This run uses the ASAP7 PDK with modified .lib files. The gates' delay, capacitance and power values were changed, so the results differ from those of the original ASAP7. The other PDK files (.lef, .gds, wire RC) are unchanged.

**src/rtl/noc_pkg.sv**
```systemverilog
// Shared definitions for the NoC input port: port-select codes, flit field
// layout, FSM state encoding and the XY route function.
package noc_pkg;

  // Flit layout: [15:12] dest X, [11:8] dest Y, [7:0] payload
  localparam int FLIT_W    = 16;
  localparam int COORD_W   = 4;
  localparam int PAYLOAD_W = 8;
  localparam int DX_LSB    = 12;
  localparam int DY_LSB    = 8;
  localparam int PL_LSB    = 0;
  localparam int SEL_W     = 3;

  // Output port select codes toward the 1-to-5 demux
  localparam logic [SEL_W-1:0] PORT_N = 3'b000;
  localparam logic [SEL_W-1:0] PORT_S = 3'b001;
  localparam logic [SEL_W-1:0] PORT_W = 3'b010;
  localparam logic [SEL_W-1:0] PORT_E = 3'b011;
  localparam logic [SEL_W-1:0] PORT_L = 3'b100;

  // Input port control FSM
  typedef enum logic [1:0] {
    ST_IDLE  = 2'd0,
    ST_ROUTE = 2'd1,
    ST_SEND  = 2'd2
  } state_e;

  // Dimension-ordered routing: resolve X first, then Y, else deliver locally
  function automatic logic [SEL_W-1:0] xy_route(
    input logic [FLIT_W-1:0]  flit,
    input logic [COORD_W-1:0] x_id,
    input logic [COORD_W-1:0] y_id
  );
    logic [COORD_W-1:0] dx;
    logic [COORD_W-1:0] dy;
    dx = flit[DX_LSB +: COORD_W];
    dy = flit[DY_LSB +: COORD_W];
    if (dx > x_id)      xy_route = PORT_E;
    else if (dx < x_id) xy_route = PORT_W;
    else if (dy > y_id) xy_route = PORT_N;
    else if (dy < y_id) xy_route = PORT_S;
    else                xy_route = PORT_L;
  endfunction

endpackage

```
**src/rtl/noc_fifo.sv**
```systemverilog
// Flit FIFO for the input port. Power-of-two depth so pointers wrap naturally.
// Storage is not reset; only pointers and occupancy are.
module noc_fifo
  import noc_pkg::*;
#(
  parameter int DEPTH = 4,
  parameter int WIDTH = FLIT_W
) (
  input  logic                     clk_i,
  input  logic                     rst_i,
  input  logic                     push_i,
  input  logic                     pop_i,
  input  logic [WIDTH-1:0]         data_i,
  output logic [WIDTH-1:0]         data_o,
  output logic                     full_o,
  output logic                     empty_o,
  output logic [$clog2(DEPTH):0]   count_o
);

  localparam int PTR_W = $clog2(DEPTH);
  localparam int CNT_W = PTR_W + 1;
  localparam logic [CNT_W-1:0] DEPTH_C = CNT_W'(DEPTH);

  logic [WIDTH-1:0] mem [DEPTH];
  logic [PTR_W-1:0] wr_ptr;
  logic [PTR_W-1:0] rd_ptr;
  logic [CNT_W-1:0] count;
  logic             do_push;
  logic             do_pop;

  assign full_o  = (count == DEPTH_C);
  assign empty_o = (count == '0);
  assign do_push = push_i & ~full_o;
  assign do_pop  = pop_i & ~empty_o;
  assign data_o  = mem[rd_ptr];
  assign count_o = count;

  // Flit storage write
  always_ff @(posedge clk_i) begin
    if (do_push) mem[wr_ptr] <= data_i;
  end

  // Pointer and occupancy bookkeeping; push+pop together leaves count unchanged
  always_ff @(posedge clk_i or posedge rst_i) begin
    if (rst_i) begin
      wr_ptr <= '0;
      rd_ptr <= '0;
      count  <= '0;
    end else begin
      if (do_push) wr_ptr <= wr_ptr + 1'b1;
      if (do_pop)  rd_ptr <= rd_ptr + 1'b1;
      if (do_push && !do_pop)      count <= count + 1'b1;
      else if (!do_push && do_pop) count <= count - 1'b1;
    end
  end

endmodule

```
**src/rtl/noc_input_port.sv**
```systemverilog
// NoC router input port: buffers incoming flits, computes the XY output port
// for the head flit, and presents it to the crossbar until granted.
module noc_input_port
  import noc_pkg::*;
#(
  parameter logic [COORD_W-1:0] X_ID  = 4'd0,
  parameter logic [COORD_W-1:0] Y_ID  = 4'd0,
  parameter int                 DEPTH = 4
) (
  input  logic                   clk_i,
  input  logic                   rst_i,
  input  logic [FLIT_W-1:0]      data_i,
  input  logic                   valid_i,
  output logic                   ready_o,
  input  logic                   grant_i,
  output logic [FLIT_W-1:0]      data_o,
  output logic [SEL_W-1:0]       sel_o,
  output logic                   enable_o,
  output logic [$clog2(DEPTH):0] count_o
);

  localparam int CNT_W = $clog2(DEPTH) + 1;

  state_e            state_q;
  logic [SEL_W-1:0]  sel_q;
  logic [FLIT_W-1:0] head;
  logic [CNT_W-1:0]  count;
  logic              full;
  logic              empty;
  logic              push;
  logic              pop;

  // ready depends only on occupancy, so a full FIFO never accepts even when popping
  assign ready_o  = ~full;
  assign push     = valid_i & ready_o;
  assign enable_o = (state_q == ST_SEND);
  assign pop      = enable_o & grant_i;
  assign count_o  = count;
  assign data_o   = enable_o ? head  : '0;
  assign sel_o    = enable_o ? sel_q : '0;

  noc_fifo #(
    .DEPTH (DEPTH),
    .WIDTH (FLIT_W)
  ) u_fifo (
    .clk_i   (clk_i),
    .rst_i   (rst_i),
    .push_i  (push),
    .pop_i   (pop),
    .data_i  (data_i),
    .data_o  (head),
    .full_o  (full),
    .empty_o (empty),
    .count_o (count)
  );

  // Control FSM: ROUTE always sits between flits so sel is registered from the new head
  always_ff @(posedge clk_i or posedge rst_i) begin
    if (rst_i) begin
      state_q <= ST_IDLE;
      sel_q   <= '0;
    end else begin
      case (state_q)
        ST_IDLE: begin
          if (!empty) state_q <= ST_ROUTE;
        end
        ST_ROUTE: begin
          sel_q   <= xy_route(head, X_ID, Y_ID);
          state_q <= ST_SEND;
        end
        ST_SEND: begin
          if (grant_i) begin
            if (count > CNT_W'(1)) state_q <= ST_ROUTE;
            else                   state_q <= ST_IDLE;
          end
        end
        default: state_q <= ST_IDLE;
      endcase
    end
  end

endmodule

```
**config.mk**
```make
export PLATFORM = asap7
export DESIGN_NAME = noc_input_port
export DESIGN_NICKNAME = d
export VERILOG_FILES = /design/src/rtl/noc_pkg.sv /design/src/rtl/noc_fifo.sv /design/src/rtl/noc_input_port.sv
export SDC_FILE = /design/constraint.sdc
export NUM_CORES = 1
export LEC_CHECK = 0
export BUFFER_PORTS_ARGS = -buffer_cell BUFx2_ASAP7_75t_R
export CORE_ASPECT_RATIO = 1.5
export CORE_MARGIN = 1
export CORE_UTILIZATION = 55
export CORNER = TC
export CTS_BUF_LIST = BUFx4_ASAP7_75t_R BUFx8_ASAP7_75t_R
export DETAILED_ROUTE_END_ITERATION = 8
export GPL_TIMING_DRIVEN = 0
export PLACE_DENSITY = 0.83
export SETUP_SLACK_MARGIN = 2.0
export SYNTH_ARGS = -nofsm -noshare
export SYNTH_HDL_FRONTEND = slang
export SYNTH_SLANG_ARGS = --single-unit
export TC_NLDM_LIB_FILES = /design/modified/asap7sc7p5t_AO_RVT_TT_nldm_211120.lib /design/modified/asap7sc7p5t_INVBUF_RVT_TT_nldm_220122.lib /design/modified/asap7sc7p5t_OA_RVT_TT_nldm_211120.lib /design/modified/asap7sc7p5t_SIMPLE_RVT_TT_nldm_211120.lib /design/modified/asap7sc7p5t_SEQ_RVT_TT_nldm_220123.lib
```
**constraint.sdc**
```tcl
# times in ps, capacitances in fF
create_clock -name clk_i -period 230 [get_ports clk_i]
set_input_delay 46 -clock clk_i [delete_from_list [all_inputs] [get_ports clk_i]]
set_output_delay 46 -clock clk_i [all_outputs]
set_load 0.5 [all_outputs]
```
**asap7_excerpts/config.mk**
```make
# Excerpt of asap7/config.mk
# The design's config.mk overrides what is set with ?=.
export DONT_USE_CELLS          = *x1p*_ASAP7* *xp*_ASAP7*
export DONT_USE_CELLS          += SDF* ICG*
export PLACE_DENSITY ?= 0.60
export MIN_ROUTING_LAYER       ?= M2
export MIN_CLK_ROUTING_LAYER   ?= M4
export MAX_ROUTING_LAYER       ?= M7
```
**asap7_excerpts/tech.lef**
```lef
# Excerpt of asap7/lef/asap7_tech_1x_201209.lef
LAYER M2
  TYPE ROUTING ;
  DIRECTION HORIZONTAL ;
  WIDTH 0.018 ;
  PITCH 0.045 0.036 ;
END M2
LAYER M3
  TYPE ROUTING ;
  DIRECTION VERTICAL ;
  PITCH 0.036 ;
  WIDTH 0.018 ;
END M3
LAYER M4
  TYPE ROUTING ;
  DIRECTION HORIZONTAL ;
  PITCH 0.048 ;
  WIDTH 0.024 ;
END M4
LAYER M5
  TYPE ROUTING ;
  DIRECTION VERTICAL ;
  PITCH 0.048 ;
  WIDTH 0.024 ;
END M5
LAYER M6
  TYPE ROUTING ;
  DIRECTION HORIZONTAL ;
  PITCH 0.064 ;
  WIDTH 0.032 ;
END M6
LAYER M7
  TYPE ROUTING ;
  DIRECTION VERTICAL ;
  PITCH 0.064 ;
  WIDTH 0.032 ;
  TYPE ROUTING ;
  DIRECTION VERTICAL ;
END M7
# Excerpt of asap7/lef/asap7sc7p5t_28_R_1x_220121a.lef
SITE asap7sc7p5t
  CLASS CORE ;
  SIZE 0.054 BY 0.270 ;
END asap7sc7p5t
```
**asap7_excerpts/setRC.tcl**
```tcl
# Excerpt of asap7/setRC.tcl
# kohm/um and fF/um, for estimates until the routed wires are extracted.
set_layer_rc -layer M2 -resistance 4.62311E-02 -capacitance 1.84542E-01
set_layer_rc -layer M3 -resistance 3.63251E-02 -capacitance 1.53955E-01
set_layer_rc -layer M4 -resistance 2.03083E-02 -capacitance 1.89434E-01
set_layer_rc -layer M5 -resistance 1.93005E-02 -capacitance 1.71593E-01
set_layer_rc -layer M6 -resistance 1.18619E-02 -capacitance 1.76146E-01
set_layer_rc -layer M7 -resistance 1.25311E-02 -capacitance 1.47030E-01
set_wire_rc -signal -resistance 3.23151E-02 -capacitance 1.73323E-01
set_wire_rc -clock -resistance 5.13971E-02 -capacitance 1.44549E-01
```
**asap7_excerpts/modified/cells.lib**
```liberty
/* Modified .lib (not the original ASAP7 values) */
/* An excerpt, not the whole library; the values are the modified ones that the flow read. Cells:
   for some kinds of gate, the type with the most total area after synthesis of the first run. It
   also covers part of the worst setup path after synthesis of the first run. Some of that path's
   arcs have their delay table, with only the index points near the path's slews and loads. The
   other tables are samples, cut to their first index points. Units and nominal conditions, the same
   in each file, are given once. Everything else is left out. */
/* /design/modified/asap7sc7p5t_AO_RVT_TT_nldm_211120.lib (modified) */
library (asap7sc7p5t_AO_RVT_TT_nldm_211120) {
  delay_model : table_lookup;
  capacitive_load_unit (1,ff);
  leakage_power_unit : "1pW";
  time_unit : "1ps";
  voltage_unit : "1V";
  nom_voltage : 0.7;
  lu_table_template (delay_template_7x7_x1) {
    variable_1 : input_net_transition;
    variable_2 : total_output_net_capacitance;
  }
  power_lut_template (power_template_7x7_x1) {
    variable_1 : input_transition_time;
    variable_2 : total_output_net_capacitance;
  }
  cell (AO21x1_ASAP7_75t_R) {
    area : 0.08748;
    leakage_power () {
      value : 61.8798;
    }
    pin (Y) {
      direction : output;
      function : "(A1 * A2) + (B)";
      timing () {
        related_pin : "A1";
        timing_sense : positive_unate;
        timing_type : combinational;
        cell_rise (delay_template_7x7_x1) {
          index_1 ("5, 10");
          index_2 ("0.72, 1.44");
          values ( \
            "12.6214, 15.0986", \
            "13.46, 15.9361" \
          );
        }
      }
      internal_power () {
        related_pin : "B";
        when : "(!A1 * !A2)";
        rise_power (power_template_7x7_x1) {
          index_1 ("5, 10");
          index_2 ("0.72, 1.44, 2.88");
          values ( \
            "0.0788362, 0.0819983, 0.0845871", \
            "0.0755914, 0.0785749, 0.0812588" \
          );
        }
      }
    }
    pin (A1) {
      direction : input;
      capacitance : 0.533784;
    }
    pin (A2) {
      direction : input;
      capacitance : 0.547219;
    }
    pin (B) {
      direction : input;
      capacitance : 0.547908;
    }
  }
}
/* /design/modified/asap7sc7p5t_INVBUF_RVT_TT_nldm_220122.lib (modified) */
library (asap7sc7p5t_INVBUF_RVT_TT_nldm_211120) {
  lu_table_template (delay_template_7x7_x1) {
    variable_1 : input_net_transition;
    variable_2 : total_output_net_capacitance;
  }
  cell (BUFx3_ASAP7_75t_R) {
    area : 0.08748;
    leakage_power () {
      value : 85.9471;
    }
    pin (Y) {
      direction : output;
      function : "A";
      timing () {
        related_pin : "A";
        timing_sense : positive_unate;
        timing_type : combinational;
        cell_rise (delay_template_7x7_x1) {
          index_1 ("5, 10, 20, 40");
          index_2 ("5.76, 11.52, 23.04, 46.08");
          values ( \
            "19.3286, 26.2594, 39.7872, 66.6446", \
            "20.8752, 27.8138, 41.3319, 68.2063", \
            "23.7257, 30.5899, 44.1129, 70.9902", \
            "28.45, 35.4006, 48.9093, 75.6582" \
          );
        }
      }
    }
    pin (A) {
      direction : input;
      capacitance : 0.62959;
    }
  }
  cell (BUFx6f_ASAP7_75t_R) {
    area : 0.1458;
    pin (Y) {
      direction : output;
      function : "A";
      timing () {
        related_pin : "A";
        timing_sense : positive_unate;
        timing_type : combinational;
        cell_rise (delay_template_7x7_x1) {
          index_1 ("20, 40");
          index_2 ("2.88, 5.76");
          values ( \
            "17.3584, 19.4763", \
            "21.7451, 23.9278" \
          );
        }
      }
    }
    pin (A) {
      direction : input;
      capacitance : 1.20287;
    }
  }
  cell (INVx1_ASAP7_75t_R) {
    area : 0.04374;
    leakage_power () {
      value : 37.8575;
    }
    pin (Y) {
      direction : output;
      function : "!A";
      timing () {
        related_pin : "A";
        timing_sense : negative_unate;
        timing_type : combinational;
        cell_rise (delay_template_7x7_x1) {
          index_1 ("5, 10");
          index_2 ("0.72, 1.44, 2.88");
          values ( \
            "6.42365, 9.15236, 14.4852", \
            "8.0904, 10.8028, 16.101" \
          );
        }
      }
    }
    pin (A) {
      direction : input;
      capacitance : 0.638526;
    }
  }
}
/* /design/modified/asap7sc7p5t_OA_RVT_TT_nldm_211120.lib (modified) */
library (asap7sc7p5t_OA_RVT_TT_nldm_211120) {
  lu_table_template (delay_template_7x7_x1) {
    variable_1 : input_net_transition;
    variable_2 : total_output_net_capacitance;
  }
  cell (OA211x2_ASAP7_75t_R) {
    area : 0.11664;
    leakage_power () {
      value : 71.3007;
    }
    pin (Y) {
      direction : output;
      function : "(A1 * B * C) + (A2 * B * C)";
    }
    pin (A1) {
      direction : input;
      capacitance : 0.517378;
    }
    pin (A2) {
      direction : input;
      capacitance : 0.547922;
    }
    pin (B) {
      direction : input;
      capacitance : 0.417441;
    }
    pin (C) {
      direction : input;
      capacitance : 0.428721;
    }
  }
  cell (OA21x2_ASAP7_75t_R) {
    area : 0.10206;
    pin (Y) {
      direction : output;
      function : "(A1 * B) + (A2 * B)";
      timing () {
        related_pin : "A2";
        timing_sense : positive_unate;
        timing_type : combinational;
        cell_fall (delay_template_7x7_x1) {
          index_1 ("10, 20");
          index_2 ("1.44, 2.88, 5.76");
          values ( \
            "28.6286, 32.5781, 39.1056", \
            "32.2203, 36.1683, 42.7125" \
          );
        }
      }
    }
    pin (A1) {
      direction : input;
      capacitance : 0.587965;
    }
    pin (A2) {
      direction : input;
      capacitance : 0.619984;
    }
    pin (B) {
      direction : input;
      capacitance : 0.607013;
    }
  }
}
/* /design/modified/asap7sc7p5t_SIMPLE_RVT_TT_nldm_211120.lib (modified) */
library (asap7sc7p5t_SIMPLE_RVT_TT_nldm_211120) {
  lu_table_template (delay_template_7x7_x1) {
    variable_1 : input_net_transition;
    variable_2 : total_output_net_capacitance;
  }
  power_lut_template (power_template_7x7_x1) {
    variable_1 : input_transition_time;
    variable_2 : total_output_net_capacitance;
  }
  cell (AND2x2_ASAP7_75t_R) {
    area : 0.08748;
    leakage_power () {
      value : 91.3695;
    }
    pin (Y) {
      direction : output;
      function : "(A * B)";
      timing () {
        related_pin : "A";
        timing_sense : positive_unate;
        timing_type : combinational;
        cell_rise (delay_template_7x7_x1) {
          index_1 ("5, 10");
          index_2 ("1.44, 2.88");
          values ( \
            "16.0897, 19.0566", \
            "17.0927, 20.0506" \
          );
        }
      }
    }
    pin (A) {
      direction : input;
      capacitance : 0.628324;
    }
    pin (B) {
      direction : input;
      capacitance : 0.684219;
    }
  }
  cell (NAND2x1_ASAP7_75t_R) {
    area : 0.08748;
    leakage_power () {
      value : 55.6537;
    }
    pin (Y) {
      direction : output;
      function : "(!A) + (!B)";
      timing () {
        related_pin : "B";
        timing_sense : negative_unate;
        timing_type : combinational;
        cell_fall (delay_template_7x7_x1) {
          index_1 ("20, 40");
          index_2 ("0.72, 1.44");
          values ( \
            "12.6676, 16.2549", \
            "16.0006, 20.955" \
          );
        }
      }
    }
    pin (A) {
      direction : input;
      capacitance : 1.32685;
    }
    pin (B) {
      direction : input;
      capacitance : 1.32704;
    }
  }
  cell (NOR2x1_ASAP7_75t_R) {
    area : 0.08748;
    leakage_power () {
      value : 38.5695;
    }
    pin (Y) {
      direction : output;
      function : "(!A * !B)";
      timing () {
        related_pin : "A";
        timing_sense : negative_unate;
        timing_type : combinational;
        cell_rise (delay_template_7x7_x1) {
          index_1 ("5, 10, 20");
          index_2 ("0.72, 1.44");
          values ( \
            "7.69181, 10.017", \
            "8.93795, 11.2815", \
            "10.9165, 13.5242" \
          );
        }
      }
      internal_power () {
        related_pin : "B";
        rise_power (power_template_7x7_x1) {
          index_1 ("5, 10");
          index_2 ("0.72, 1.44, 2.88");
          values ( \
            "0.14141, 0.144182, 0.146173", \
            "0.136927, 0.141191, 0.142374" \
          );
        }
      }
    }
    pin (A) {
      direction : input;
      capacitance : 0.971319;
    }
    pin (B) {
      direction : input;
      capacitance : 0.986665;
    }
  }
  cell (OR2x2_ASAP7_75t_R) {
    area : 0.08748;
    leakage_power () {
      value : 64.58;
    }
    pin (Y) {
      direction : output;
      function : "(A) + (B)";
      timing () {
        related_pin : "A";
        timing_sense : positive_unate;
        timing_type : combinational;
        cell_rise (delay_template_7x7_x1) {
          index_1 ("5, 10, 20");
          index_2 ("1.44, 2.88");
          values ( \
            "19.6246, 23.203", \
            "21.4958, 25.0911", \
            "25.0675, 28.6164" \
          );
        }
      }
    }
    pin (A) {
      direction : input;
      capacitance : 0.684068;
    }
    pin (B) {
      direction : input;
      capacitance : 0.703031;
    }
  }
  cell (TIEHIx1_ASAP7_75t_R) {
    area : 0.04374;
    leakage_power () {
      value : 0.605015;
    }
    pin (H) {
      direction : output;
      function : "1";
    }
  }
  cell (XNOR2x2_ASAP7_75t_R) {
    area : 0.16038;
    leakage_power () {
      value : 118.269;
    }
    pin (Y) {
      direction : output;
      function : "(A * B) + (!A * !B)";
      timing () {
        related_pin : "A";
        timing_sense : positive_unate;
        timing_type : combinational;
        when : "B";
        cell_rise (delay_template_7x7_x1) {
          index_1 ("5, 10, 20");
          index_2 ("1.44, 2.88, 5.76");
          values ( \
            "16.7581, 19.5862, 24.4431", \
            "17.6417, 20.4695, 25.3273", \
            "19.3621, 22.1805, 27.0203" \
          );
        }
      }
    }
    pin (A) {
      direction : input;
      capacitance : 1.08937;
    }
    pin (B) {
      direction : input;
      capacitance : 1.05319;
    }
  }
}
/* /design/modified/asap7sc7p5t_SEQ_RVT_TT_nldm_220123.lib (modified) */
library (asap7sc7p5t_SEQ_RVT_TT_nldm_220123) {
  lu_table_template (delay_template_7x7) {
    variable_1 : input_net_transition;
    variable_2 : total_output_net_capacitance;
  }
  power_lut_template (passive_power_template_7x1) {
    variable_1 : input_transition_time;
  }
  cell (DFFASRHQNx1_ASAP7_75t_R) {
    area : 0.37908;
    pin (QN) {
      direction : output;
      function : "IQN";
      timing () {
        related_pin : "CLK";
        timing_sense : non_unate;
        timing_type : rising_edge;
        cell_rise (delay_template_7x7) {
          index_1 ("5, 10");
          index_2 ("0.72, 1.44");
          values ( \
            "54.876, 60.4257", \
            "56.7214, 62.2693" \
          );
        }
      }
    }
    pin (CLK) {
      direction : input;
      capacitance : 0.652688;
    }
    pin (D) {
      direction : input;
      capacitance : 0.791967;
    }
    pin (RESETN) {
      direction : input;
      capacitance : 1.0431;
    }
    pin (SETN) {
      direction : input;
      capacitance : 1.52202;
    }
    ff (IQN,IQNN) {
      clear : "!SETN";
      clocked_on : "CLK";
      next_state : "!D";
      preset : "!RESETN";
    }
  }
  cell (DFFHQNx1_ASAP7_75t_R) {
    area : 0.2916;
    leakage_power () {
      value : 181.492;
    }
    pin (QN) {
      direction : output;
      function : "IQN";
    }
    pin (CLK) {
      direction : input;
      capacitance : 0.669378;
      internal_power () {
        when : "(!D * !QN)";
        fall_power (passive_power_template_7x1) {
          index_1 ("5, 10");
          values ( \
            "0.447593, 0.444916" \
          );
        }
      }
    }
    pin (D) {
      direction : input;
      capacitance : 0.787939;
    }
    ff (IQN,IQNN) {
      clocked_on : "CLK";
      next_state : "!D";
    }
  }
}
```
The following results are with the modified .lib, not the original.
-- Yosys cells after proc, flatten, opt, wreduce, memory -nomap -nowiden
Memory sizes are Yosys's and may differ from the RTL's.
Index checks and enable logic that the tools add are counted.
- memory bits (writable): 64
- flip-flop bits (word level): 12
- input port bits: 20
- memories: 1
- output and inout port bits: 24
- word-level logic and storage cells: 44
- order comparisons: 3
- multiplexer cells: 12
- equality and inequality tests: 5
- $add $sub $neg: 4
- reduce and logical (&&, ||, !) cells: 8
- bitwise operators: 6
- memories (name ; words ; width ; read ports ; clocked after memory_dff ; write ports ; RTL line ; text):
    u_fifo.mem ; 4 ; 16 ; 1 ; 0 ; 1 ; noc_fifo.sv:24 ; logic [WIDTH-1:0] mem [DEPTH];
- operators by type and width (operator ; number):
    two-way mux 16 bit ; 1
    two-way mux 3 bit ; 5
    greater-than comparator 4 x 1 -> 1 bit (second input constant) ; 2
    one-hot mux 2 bit (3 select lines) ; 1
    adder 2 x 1 -> 2 bit (second input constant) ; 2
    AND 1 bit ; 4
    two-way mux 2 bit ; 2
    inequality test 2 bit (second input constant) ; 2
    adder 3 x 1 -> 3 bit (second input constant) ; 1
    equality test 3 bit (second input constant) ; 1
    greater-than comparator 3 x 1 -> 1 bit (second input constant) ; 1
    logical NOT 3 bit ; 1
    two-way mux 1 bit ; 3
    subtractor 3 x 1 -> 3 bit (second input constant) ; 1
    equality test 2 x 1 -> 1 bit (second input constant) ; 1
    equality test 2 bit (second input constant) ; 1
    logical AND 1 bit ; 2
    logical NOT 1 bit ; 2
    logical NOT 2 bit ; 1
    NOT 1 bit ; 2
    AND reduction 2 bit ; 1
    nonzero test 2 bit ; 1

-- Longest topological paths before layout
Gate-level depths: netlist of the first run.
- depth after elaboration: 8
- mapped depth: 7
- gate-level depth less buffers: 5

-- By module
From an unflattened synthesis of the first run, not the netlist that was laid out.
- cell total of the unflattened synthesis: 428
- area, all modules: 54.281 um2
- modules (own cells, without submodules) (module ; area an instance (um2) ; cells each ; times used ; seq. area each (um2)):
    noc_fifo ; 49.135 ; 380 ; 1 ; 21.316
    noc_input_port ; 5.147 ; 48 ; 1 ; 1.516

-- Least setup slack after synthesis of the first run
OpenSTA, ideal clock, no wires.
- path type: register -> output
- from: register u_fifo.rd_ptr[0]
- to: output port data_o[2]
- arrival: 218.1 ps
- cell stages (with the launch flop): 7
- required time: 184.0 ps
- path buffers: 3
- slack: -34.1 ps
- cells stage by stage: DFFASRHQNx1 > BUFx6f > BUFx3 > BUFx3 > NAND2x1 > OA211x2 > OA21x2
- cells in the longest elaborated chain, start to end: 2
- RTL lines (what ; RTL line ; text):
    start: declaration ; noc_fifo.sv:26 ; logic [PTR_W-1:0] rd_ptr;
    start signal: assignment ; noc_fifo.sv:51 ; if (do_pop) rd_ptr <= rd_ptr + 1'b1;
    memory (4 x 16 bit) ; -- ;
    two-way mux 16 bit ; noc_input_port.sv:39 ; assign data_o = enable_o ? head : '0;
    end: declaration ; noc_input_port.sv:16 ; output logic [FLIT_W-1:0] data_o,
Every way passes these cells.

-- Worst setup path in the final report of the first run
- from: register u_fifo.rd_ptr[0]
- to: output port data_o[7]
The elaborated chain is that of the path after synthesis.

-- The excerpt's cells in the synthesized netlist of the first run
- instances and area (cell ; number ; area (um2)):
    DFFHQNx1 ; 64 ; 18.662
    AO21x1 ; 75 ; 6.561
    NOR2x1 ; 68 ; 5.949
    DFFASRHQNx1 ; 11 ; 4.170
    OA211x2 ; 25 ; 2.916
    NAND2x1 ; 25 ; 2.187
    INVx1 ; 34 ; 1.487
    OA21x2 ; 14 ; 1.429
    AND2x2 ; 13 ; 1.137
    XNOR2x2 ; 7 ; 1.123
    BUFx3 ; 11 ; 0.962
    OR2x2 ; 8 ; 0.700
    BUFx6f ; 1 ; 0.146
    TIEHIx1 ; 1 ; 0.044
    other types (11) ; 39 ; 3.791
    total ; 396 ; 51.263

-- Cell delays on the worst setup path before layout of the first run
OpenSTA, ideal clock, no wires.
- path type: register -> output
- launch clock arrival: 0.0 ps
- arcs (cell ; arc ; edge in and out ; slew at the input (ps) ; load capacitance (fF) ; cell delay (ps)):
    DFFASRHQNx1 ; CLK to QN ; rise to rise ; 0.0 ; 1.20 ; 56.7
    BUFx6f ; A to Y ; rise to rise ; 25.6 ; 4.93 ; 20.1
    BUFx3 ; A to Y ; rise to rise ; 10.5 ; 8.71 ; 24.6
    BUFx3 ; A to Y ; rise to rise ; 25.9 ; 13.25 ; 34.0
    NAND2x1 ; B to Y ; rise to fall ; 37.6 ; 0.41 ; 13.5
    OA211x2 ; B to Y ; fall to fall ; 15.4 ; 0.62 ; 41.4
    OA21x2 ; A2 to Y ; fall to fall ; 14.6 ; 0.50 ; 27.7
- arrival: 218.1 ps
- required time: 184.0 ps
- slack: -34.1 ps

The following results are with the modified .lib, not the original.
==> results of run 1 <==
## power by group
| group | leakage (uW) | switching (uW) | internal [uW] |
|---|---|---|---|
| combinational | 0.0235 | 720 | 895 |
| clock | 0.000747 | 168 | 96.8 |
| sequential | 0.0131 | 207 | 575 |
## metal layers
| layer | GRT usage (%) | vias up | share of wire [%] |
|---|---|---|---|
| M7 | 0 | - | 0 |
| M6 | 0 | 0 | 0 |
| M5 | 4.32 | 0 | 4.0 |
| M4 | 2.73 | 59 | 10 |
| M3 | 26.6 | 366 | 56 |
| M2 | 21.7 | 2213 | 30 |
| M1 | - | 1534 | - |
## repair_timing
| action | CTS | global route |
|---|---|---|
| endpoints found under the setup margin | 93 | 95 |
| cloned | 14 | 1 |
| setup buffers | 35 | 7 |
| resized for setup | 106 | 27 |
| pin swaps | 18 | 9 |
| hold endpoints to repair | 0 | 8 |
| hold buffers | 0 | 5 |
## worst reg2reg max path: cells and delay by family, from the launching register on
kind	cells	stage delay, ps
AOI/OAI and AO/OA	3	86
buffers and inverters	3	63
DFF	1	69
and+or+nand+nor	2	54
## through the flow
step,util (%),TNS (ps),area [um2]
final,79.4,-3024,72.2
after global routing,79.4,-3431,72.2
after global placement,64.8,-1709,58.9
after floorplan,-,-447,53.3
after CTS,76.6,-2215,69.7
after detailed placement,64.8,-1934,58.9
## worst min-delay path by stage
stage,slack (ps),endpoint,cells after the start
floorplan,49,u_fifo.mem[3][10],1
global placement,64,sel_q[2],1
detailed placement,64,sel_q[2],1
CTS,1,u_fifo.mem[1][14],2
global route,1,u_fifo.mem[2][3],2
finish,3,u_fifo.mem[3][10],2
## state kept, by name, summed over array words and instances (netlist names)
| register | count |
|---|---|
| u_fifo.rd_ptr | 2 |
| u_fifo.mem | 64 |
| sel_q | 2 |
| u_fifo.wr_ptr | 2 |
| u_fifo.count_o | 3 |
| state_q | 2 |
## layout by cell type, fill, tap and decap left out, types with 3 or more instances in the layout
cell / synthesis / routed
AND2x2: 13 / 11
AND2x4: 0 / 3
AND3x1: 5 / 5
AO21x1: 75 / 75
BUFx12f: 1 / 18
BUFx2: 13 / 42
BUFx3: 11 / 38
BUFx4: 0 / 11
BUFx6f: 1 / 27
DFFASRHQNx1: 11 / 11
DFFHQNx1: 64 / 64
INVx1: 34 / 30
INVx2: 2 / 6
INVx3: 0 / 4
NAND2x1: 25 / 23
NOR2x1: 68 / 20
NOR2x2: 0 / 48
OA211x2: 25 / 25
OA21x2: 14 / 14
OAI21x1: 8 / 8
OR2x2: 8 / 8
OR4x1: 4 / 4
TIEHIx1: 1 / 11
XNOR2x2: 7 / 7
## cell type report
type                       instances  area share, %
timing repair buffer             102           14.3
timing repair inverter             1         0.0808
inverter                          36           2.50
multi-input combinational        259           38.6
clock buffer                      10           1.41
tie                               11          0.667
tap                               86           3.47
buffer                            25           6.89
clock inverter                     6          0.505
sequential                        75           31.6
## kinds of logic after synthesis
logic type / count (synthesis) / synth area share (%)
simple gates: 127 / 21.9
compound gates: 124 / 23.7
flops: 75 / 44.5
buf+inv: 62 / 7.65
xor+xnor: 7 / 2.19
other cells: 1 / 0.0853
==> reports/metrics.cfg, run 1 <==
[yosys]
yosys_warnings=1
synth_flop_cell=DFFHQNx1
synth_top_cell_area_share_pct=36.4
yosysTopAreaCell=DFFHQNx1
ys_top_cells_by_count=75 x AO21x1, 68 x NOR2x1, 64 x DFFHQNx1, 34 x INVx1
yosys.cell_count.top_type=AO21x1
synth-async-reset-ratio_pct=14.7
ys_ff_latch=75
syn_area_um2=51.3
avgSynthCellArea_um2=0.129
synthTopCellsByArea=DFFHQNx1 36%, AO21x1 13%, NOR2x1 12%
syn_inst=396
synth_cell_type_count=25
yosysSeqAreaShare_pct=44.5

[sta]
final_max_slew_viol_count=0
worstMarginPinSlew_ps=117
rsz0062_at_grt=true
whs_ps=3.15
timing.final.hold_violations=0
finClkSkew_ps=5.73
fin_crit_ps=332
worst_slack_ps=-102
layout_worst_path_cycle_share_pct=144
slew_headroom_pct=63.5
fmax_mhz=3010
setup_viol=94

[status]
violations=setup timing
status=finished, violations left

[critical_path]
crit_cells=7
start_kind=register
critical_path.top_delay_family=buffers and inverters
cp.arrival_ps=286
critical_path_buf_inv_count=4
r2r-end=sel_q[2]
cp_common_cell=BUFx12f
reg2reg_from=u_fifo.rd_ptr[0]
critPathLaunch=u_fifo.rd_ptr[0]
crit_path_end=data_o[7]
critPathKind=reg -> out
cp-end-kind=primary output
worstPathCellList=BUFx6f, BUFx12f, BUFx12f, NAND2x1, OA211x2, OA21x2, BUFx2
crit_path_max_incr_delay_ps=69
ff2ff_path_depth=8
crit_fanout=5
r2r_slack_ps=-62
crit_slowest_cell=DFFASRHQNx1
crit_required_ps=184

[route]
first_pass_iters=3
wire_per_inst_um=2.24
drc_errors=0
via_per_inst=6.83
dr_wl_m4_um=141
finalWirelength_um=1370
via_count=4172
m2_length_um=407
final_antenna_net_count=0
wl_m3_um=762
drt_iter0_drc=94

[floorplan]
num_rows=43
ios=44
die_area_um2=137
die_h_um=13.8
initial_utilization_pct=56.4
coreArea_um2=90.9
die_x_um=9.88

[clock_tree]
numCtsBuffers=9
clock_sinks=75
cts_tree=built
clock_path_buffers=2
cts-htree-levels=3
cts_root_buffer=BUFx4
clk_pin_slew_ps=25
clock_latency_ps=59

[flow_run]
drv_cap=0

[place]
gp_congestion=0.503
hpwl_um=707
place_inst=535
io_buffer_count=43
place_ws_ps=-54.7

[layout]
multiInputGateArea_um2=27.8
instances_no_fill=611
fillCellCount=346
nNetsFinal=540
drive_gt1_share_pct=51.6
area.growth.synth_to_final_pct=40.8
regArea_um2=22.8
antenna_cells=0

[global_routing]
grt_max_degree=13
grt_pass1_wl_um=1950
overflow=0
grt_usage_pct=11.5
grt_pass1_vias=3927

[power]
ir_worst_vdd_mv=13.7
p_leak_uw=0.0374
p_per_area_nw_per_um2=36900
totalPowerFinal_uw=2660

[worst_hold_path]
hp-start=data_i[10]
hp-class=in -> reg

Power figures use the tool's default switching activity.
==> inputs of run 2 (changes only) <==
--- a/config.mk
+++ b/config.mk
@@ -17,5 +17,7 @@
 export SETUP_SLACK_MARGIN = 2.0
 export SYNTH_ARGS = -nofsm -noshare
 export SYNTH_HDL_FRONTEND = slang
+export SYNTH_HIERARCHICAL = 1
+export SYNTH_MINIMUM_KEEP_SIZE = 0
 export SYNTH_SLANG_ARGS = --single-unit
 export TC_NLDM_LIB_FILES = /design/modified/asap7sc7p5t_AO_RVT_TT_nldm_211120.lib /design/modified/asap7sc7p5t_INVBUF_RVT_TT_nldm_220122.lib /design/modified/asap7sc7p5t_OA_RVT_TT_nldm_211120.lib /design/modified/asap7sc7p5t_SIMPLE_RVT_TT_nldm_211120.lib /design/modified/asap7sc7p5t_SEQ_RVT_TT_nldm_220123.lib
The following results are with the modified .lib, not the original.
==> reports/metrics.cfg, run 2 <==
[yosys]
yosys.cell_count.top_type=NAND2x1
yosys_warnings=33  ; +32
avgSynthCellArea_um2=0.127  ; -2.0%
synthAdderAreaFrac_pct=0  ; unchanged
synth_comb_area_leader=compound AO/OA/AOI/OAI gates
yosysSeqAreaShare_pct=42.1  ; -2.5 points
ys_ff_latch=75  ; unchanged
synthTopCellsByArea=DFFHQNx1 34%, NAND2x1 11%, OA21x2 9.8%
synth-compound-area-share_pct=24.5  ; +0.83 points
syn_inst=428  ; +8.1%
synth_flop_cell=DFFHQNx1
synth_xor_xnor_area_share_pct=1.18  ; -1.0 points
syn_area_um2=54.3  ; +5.9%
synth-async-reset-ratio_pct=14.7  ; unchanged
synth_cell_type_count=29  ; +16%
synth-simple-area-share_pct=22.8  ; +0.88 points
yosysTopAreaCell=DFFHQNx1
synth_top_cell_area_share_pct=34.4  ; -2.0 points
ys_top_cells_by_count=68 x NAND2x1, 64 x DFFHQNx1, 52 x OA21x2, 45 x INVx1, 43 x AO21x1

[clock_tree]
cts-htree-levels=3  ; unchanged
cts_root_buffer=BUFx4
clock_path_buffers=2  ; unchanged
clk_pin_slew_ps=28  ; +3 ps
clock_latency_ps=59  ; about the same
numCtsBuffers=9  ; unchanged
cts_tree=built
clock_sinks=75  ; unchanged

[critical_path]
critical_path.top_delay_family=buffers and inverters
crit_slowest_cell=DFFASRHQNx1
worstPathCellList=BUFx3, BUFx4f, NAND2x1, OA21x2, AO21x1, AND3x1, BUFx2
crit_path_max_incr_delay_ps=63  ; -5 ps
crit_required_ps=184  ; about the same
critical_path_buf_inv_count=3  ; -1
crit_cells=7  ; unchanged
start_kind=register
cp-end-kind=primary output
critPathKind=reg -> out
cp.arrival_ps=285  ; about the same
ff2ff_path_depth=8  ; unchanged
crit_fanout=10  ; +5

[floorplan]
coreArea_um2=95.6  ; +5.1%
die_x_um=10.1  ; +2.3%
ios=44  ; unchanged
die_area_um2=143  ; +4.9%
die_h_um=14.2  ; +2.5%
initial_utilization_pct=56.8  ; +0.40 points
num_rows=44  ; +2.3%

[place]
hpwl_um=838  ; +18%
gp_congestion=0.559  ; +11%
placed_area_um2=63.4  ; +7.5%
place_inst=568  ; +6.2%
io_buffer_count=43  ; unchanged

[power]
p_per_area_nw_per_um2=37400  ; +1.5%
p_sw_uw=1200  ; +9.2%
ir_worst_vdd_mv=10.0  ; -27%
clkPwrFrac_pct=10.0  ; about the same
p_leak_uw=0.0410  ; +9.7%
totalPowerFinal_uw=2830  ; +6.4%
p_sw_share_pct=42.2  ; +1.1 points
power.internal_uw=1640  ; +4.4%
p_comb_share_pct=62.8  ; +2.1 points
p_seq_share_pct=27.1  ; -2.3 points

[global_routing]
grt_max_degree=14  ; +1
grt_pass1_vias=4018  ; +2.3%
overflow=0  ; unchanged
grt_pass1_wl_um=2030  ; +4.3%
grt_usage_pct=11.8  ; +0.25 points

[sta]
timing.final.hold_violations=0  ; unchanged
final_max_slew_viol_count=0  ; unchanged
rsz0062_at_grt=true
slew_headroom_pct=76.6  ; +13 points
fmax_mhz=3020  ; +0.43%
worst_slack_ps=-101  ; +1.42 ps
fin_crit_ps=331  ; -1.42 ps
finClkSkew_ps=4.33  ; -1.40 ps
whs_ps=2.36  ; -0.789 ps
fin_tns_setup_ps=-5493  ; -2469 ps
worstMarginPinSlew_ps=74.9  ; -41.8 ps
setup_viol=95  ; +1.1%
layout_worst_path_cycle_share_pct=144  ; -0.62 points

[layout]
regMostFlops=u_fifo/mem
instances_no_fill=640  ; +4.7%
nNetsFinal=567  ; +5.0%
antenna_cells=0  ; unchanged
area.growth.synth_to_final_pct=39.4
design_area_um2=75.7  ; +4.8%
final_common_cell=DFFHQNx1
drive_gt1_share_pct=56.0  ; +4.4 points
layout_common_cells=64 x DFFHQNx1, 52 x OA21x2, 45 x BUFx3
largest_register_ff_count=64  ; unchanged

[route]
via_count=4390  ; +5.2%
finalWirelength_um=1410  ; +2.8%
drc_errors=0  ; unchanged
first_pass_iters=3  ; unchanged
wire_per_inst_um=2.20  ; -1.9%
drt_iter0_drc=92  ; -2.1%
via_per_inst=6.86  ; +0.46%
final_antenna_net_count=0  ; unchanged

[flow_run]
drv_cap=0  ; unchanged

[worst_hold_path]
hp-class=in -> reg
whs_path_depth=2  ; unchanged

[status]
violations=setup timing
status=finished, violations left

## run 2: cells by family (layout without fill, tap and decap cells)
group	count (synthesis)	count (layout)
other	2	11
xor gates and xnor gates	4	4
AOI/OAI and AO/OA	130	130
DFF	75	75
buffers and inverters	78	193
and+or+nand+nor	139	139
## run 2: area by class of cell
class / instances / area, um2
plain buffers: 30 / 4.68
clock buffers: 9 / 0.919
clock inverters: 7 / 0.656
fillers: 383 / 19.9
inverters: 47 / 2.33
multi-input cells: 273 / 30.0
flip-flops and latches: 75 / 22.8
well taps: 88 / 2.57
tie cells: 11 / 0.481
repair buffers: 100 / 11.2
## run 2: worst paths after layout
kind                                  start  slack (ps)                end
hold reg to reg            u_fifo/mem[1][6]          62   u_fifo/mem[1][6]
setup / recovery           u_fifo/rd_ptr[0]        -101          data_o[2]
setup reg to reg           u_fifo/rd_ptr[0]         -97           sel_q[2]
hold / removal                    data_i[1]           2   u_fifo/mem[0][1]
max in group asynchronous             rst_i         196           sel_q[1]
min in group asynchronous             rst_i           9  u_fifo/count_o[2]
## run 2: metrics by stage
step	setup slack, ps	utilization (%)
2_1_floorplan	-68.7	-
3_3_place_gp	-119	66.3
3_5_place_dp	-117	66.3
4_1_cts	-100	75.9
5_1_grt	-109	79.1
6_report	-101	79.1
## run 2: timing repair
item                                   4_1_cts  5_1_grt
setup buffers                               27       19
setup endpoints to repair                   97       96
hold buffers                                 3        2
resized for setup                           95       36
endpoints found under the hold margin       12        2
gates cloned                                 9        0
pin swaps                                   15       13
## run 2: power by group through the flow
stage               combinational (uW)  sequential (uW)  clock, uW
global route                      1830              778        295
CTS                               1650              747        283
finish                            1780              767        284
global placement                  1320              751          0
detailed placement                1340              754          0
floorplan                         1150              739          0
## run 2: per-layer routing
metal  wire length [um]  track usage [%]  vias up
M6                    0                0        0
M7                    0                0        -
M4                  154             2.93       38
M1                    -                -     1634
M3                  766             26.2      353
M5                   36             3.27        0
M2                  448             24.1     2365
## run 2: worst register-to-register path, stage by stage (launching register included)
cell and delay (ps):
DFFASRHQNx1 63, BUFx3 26, BUFx4f 23, BUFx6f 20, OA211x2 40, AO21x1 21, OR4x1 45, OR5x1 51
OAI21x1 19
==> inputs of run 3 (changes only) <==
--- a/config.mk
+++ b/config.mk
@@ -5,13 +5,13 @@
 export SDC_FILE = /design/constraint.sdc
 export NUM_CORES = 1
 export LEC_CHECK = 0
-export BUFFER_PORTS_ARGS = -buffer_cell BUFx2_ASAP7_75t_R
 export CORE_ASPECT_RATIO = 1.5
 export CORE_MARGIN = 1
-export CORE_UTILIZATION = 55
+export CORE_UTILIZATION = 59
 export CORNER = TC
 export CTS_BUF_LIST = BUFx4_ASAP7_75t_R BUFx8_ASAP7_75t_R
 export DETAILED_ROUTE_END_ITERATION = 8
+export DONT_BUFFER_PORTS = 1
 export GPL_TIMING_DRIVEN = 0
 export PLACE_DENSITY = 0.83
 export SETUP_SLACK_MARGIN = 2.0
==> constraint.sdc (replaced) <==
# times in ps, capacitances in fF
create_clock -name clk_i -period 230 [get_ports clk_i]
set_input_delay 23 -clock clk_i [delete_from_list [all_inputs] [get_ports clk_i]]
set_output_delay 23 -clock clk_i [all_outputs]
set_load 0.5 [all_outputs]
The following results are with the modified .lib, not the original.
==> reports/metrics.cfg, run 3 (same netlist as run 2, synthesis figures left out) <==
[status]
status=finished, violations left
violations=setup timing

[power]
p_comb_share_pct=62.8  ; about the same
p_sw_share_pct=42.5  ; +0.30 points
p_per_area_nw_per_um2=36900  ; -1.3%
p_seq_share_pct=28.0  ; +0.9 points
ir_worst_vdd_mv=13.3  ; +32%
power.internal_uw=1590  ; -2.5%
clkPwrFrac_pct=9.3  ; -0.7 points
p_sw_uw=1180  ; -1.3%
p_leak_uw=0.0394  ; -4.0%

[sta]
setup_viol=88  ; -7.4%
final_max_slew_viol_count=0  ; unchanged
fmax_mhz=3080  ; +2.0%
worst_slack_ps=-94.2  ; +6.48 ps
slew_headroom_pct=75.1  ; -1.5 points
layout_worst_path_cycle_share_pct=141  ; -2.8 points
rsz0062_at_grt=true
worstMarginPinSlew_ps=79.7  ; +4.87 ps
finClkSkew_ps=3.96  ; -0.374 ps
timing.final.hold_violations=0  ; unchanged
fin_tns_setup_ps=-4729  ; +764 ps
fin_crit_ps=324  ; -6.48 ps

[global_routing]
grt_usage_pct=13.3  ; +1.5 points
overflow=0  ; unchanged
grt_pass1_wl_um=2220  ; +9.1%
grt_max_degree=12  ; -2
grt_pass1_vias=4250  ; +5.8%

[critical_path]
start_kind=register
critPathKind=reg -> reg
crit_fanout=8  ; -2
cp.arrival_ps=361  ; +77 ps
ff2ff_path_depth=8  ; unchanged
cp-end-kind=register
r2r-end=sel_q[2]
crit_required_ps=267  ; +83 ps
r2r_slack_ps=-94  ; +3 ps
reg2reg_from=u_fifo/rd_ptr[0]
crit_slowest_cell=DFFASRHQNx1
cp_common_cell=BUFx12f
worstPathCellList=BUFx3, BUFx12f, BUFx12f, OA211x2, AO21x1, OR4x1, OR5x1, OAI21x1
crit_path_max_incr_delay_ps=63  ; about the same

[clock_tree]
numCtsBuffers=9  ; unchanged
cts_root_buffer=BUFx4
clk_pin_slew_ps=24  ; -3 ps
clock_latency_ps=58  ; about the same
cts-htree-levels=3  ; unchanged
clock_sinks=75  ; unchanged
cts_tree=built
clock_path_buffers=2  ; unchanged

[layout]
largest_register_ff_count=64  ; unchanged
instances_no_fill=645  ; +0.78%
multiInputGateArea_um2=29.9  ; -0.39%
regArea_um2=22.8  ; unchanged
antenna_cells=0  ; unchanged
fillCellCount=330  ; -14%
drive_gt1_share_pct=55.6  ; -0.34 points
layout_common_cells=64 x DFFHQNx1, 60 x BUFx2, 52 x OA21x2
final_common_cell=DFFHQNx1
nNetsFinal=575  ; +1.4%
regMostFlops=u_fifo/mem
area.growth.synth_to_final_pct=38.4

[floorplan]
initial_utilization_pct=60.1  ; +3.3 points
die_area_um2=135  ; -5.7%
die_x_um=9.83  ; -2.8%
coreArea_um2=90.3  ; -5.6%
ios=44  ; unchanged
die_h_um=13.7  ; -3.0%
num_rows=43  ; -2.3%

[place]
io_buffer_count=0  ; -100%
gp_congestion=0.565  ; +1.1%
place_inst=523  ; -7.9%
place_ws_ps=-121  ; -3.33 ps
hpwl_um=825  ; -1.6%

[worst_hold_path]
hp-class=in -> async

[route]
drt_iter0_drc=54  ; -41%
via_per_inst=6.97  ; +1.6%
via_count=4495  ; +2.4%
wire_per_inst_um=2.33  ; +5.9%
finalWirelength_um=1500  ; +6.8%
drc_errors=0  ; unchanged
final_antenna_net_count=0  ; unchanged
first_pass_iters=4  ; +1

[flow_run]
drv_cap=0  ; unchanged

==> run 3: cell types whose count changed in the layout (fill, tap and decap cells not counted), moves of 2 or more <==
cell,previous run,this run
BUFx2,35,60
BUFx3,45,34
BUFx6f,28,23
INVx1,38,42
INVx4,5,1
INVx2,4,6
==> run 3: layer usage <==
metal | wire length (um) | vias to the layer above | part of all wire, % | global-route usage [%]
M4 | 171 | 54 | 11 | 3.32
M5 | 57 | 0 | 3.8 | 4.20
M7 | 0 | - | 0 | 0
M3 | 830 | 376 | 55 | 30.1
M2 | 441 | 2416 | 29 | 26.5
M1 | - | 1649 | - | -
M6 | 0 | 0 | 0 | 0
==> run 3: power groups by stage <==
| stage | Combinational [uW] | Sequential, uW | Clock, uW |
|---|---|---|---|
| 2_1_floorplan | 1110 | 728 | 0 |
| 4_1_cts | 1640 | 756 | 253 |
| 3_3_place_gp | 1220 | 739 | 0 |
| 3_5_place_dp | 1240 | 743 | 0 |
| 5_1_grt | 1780 | 784 | 267 |
| 6_report | 1740 | 775 | 257 |
==> run 3: layout make-up <==
class / count / share of cell area, %
plain buffers: 29 / 6.43
clock buffers: 9 / 1.22
clock inverters: 6 / 0.505
inverters: 47 / 2.95
multi-input cells: 273 / 39.8
flip-flops and latches: 75 / 30.4
well taps: 86 / 3.34
tie cells: 11 / 0.641
repair buffers: 109 / 14.7
==> run 3: worst max-delay path by stage <==
| stage | startpoint | endpoint | slack, ps | cells after the start |
|---|---|---|---|---|
| floorplan | u_fifo/rd_ptr[0] | sel_q[2] | -71 | 8 |
| global placement | u_fifo/rd_ptr[1] | sel_q[2] | -118 | 6 |
| detailed placement | u_fifo/rd_ptr[1] | sel_q[2] | -121 | 6 |
| CTS | u_fifo/rd_ptr[0] | sel_q[2] | -92 | 8 |
| global route | u_fifo/rd_ptr[0] | sel_q[2] | -97 | 8 |
| finish | u_fifo/rd_ptr[0] | sel_q[2] | -94 | 8 |
==> run 3: worst max-delay path: cells and delay by family (launching register included) <==
family / cells / cell delay (ps)
AOI/OAI and AO/OA: 3 / 78
DFF: 1 / 63
and+or+nand+nor: 2 / 98
buffers and inverters: 3 / 61
==> run 3: per-stage QoR <==
step / power, uW / utilization, % / instance area [um2] / hold WS (ps)
3_3_place_gp: 1960 / 65.7 / 59.3 / 12.4
3_5_place_dp: 1980 / 65.7 / 59.3 / 12.9
2_1_floorplan: 1840 / - / 56.8 / 11.1
6_report: 2770 / 83.2 / 75.1 / 3.29
4_1_cts: 2650 / 81.4 / 73.5 / 2.26
5_1_grt: 2830 / 83.2 / 75.1 / 2.14
==> run 3: repair_timing <==
action	in CTS	in global routing
cloned	7	0
hold buffers	56	0
pin swaps	19	16
hold endpoints to repair	76	0
endpoints found under the setup margin	94	90
setup buffers	39	9
resized for setup	84	24
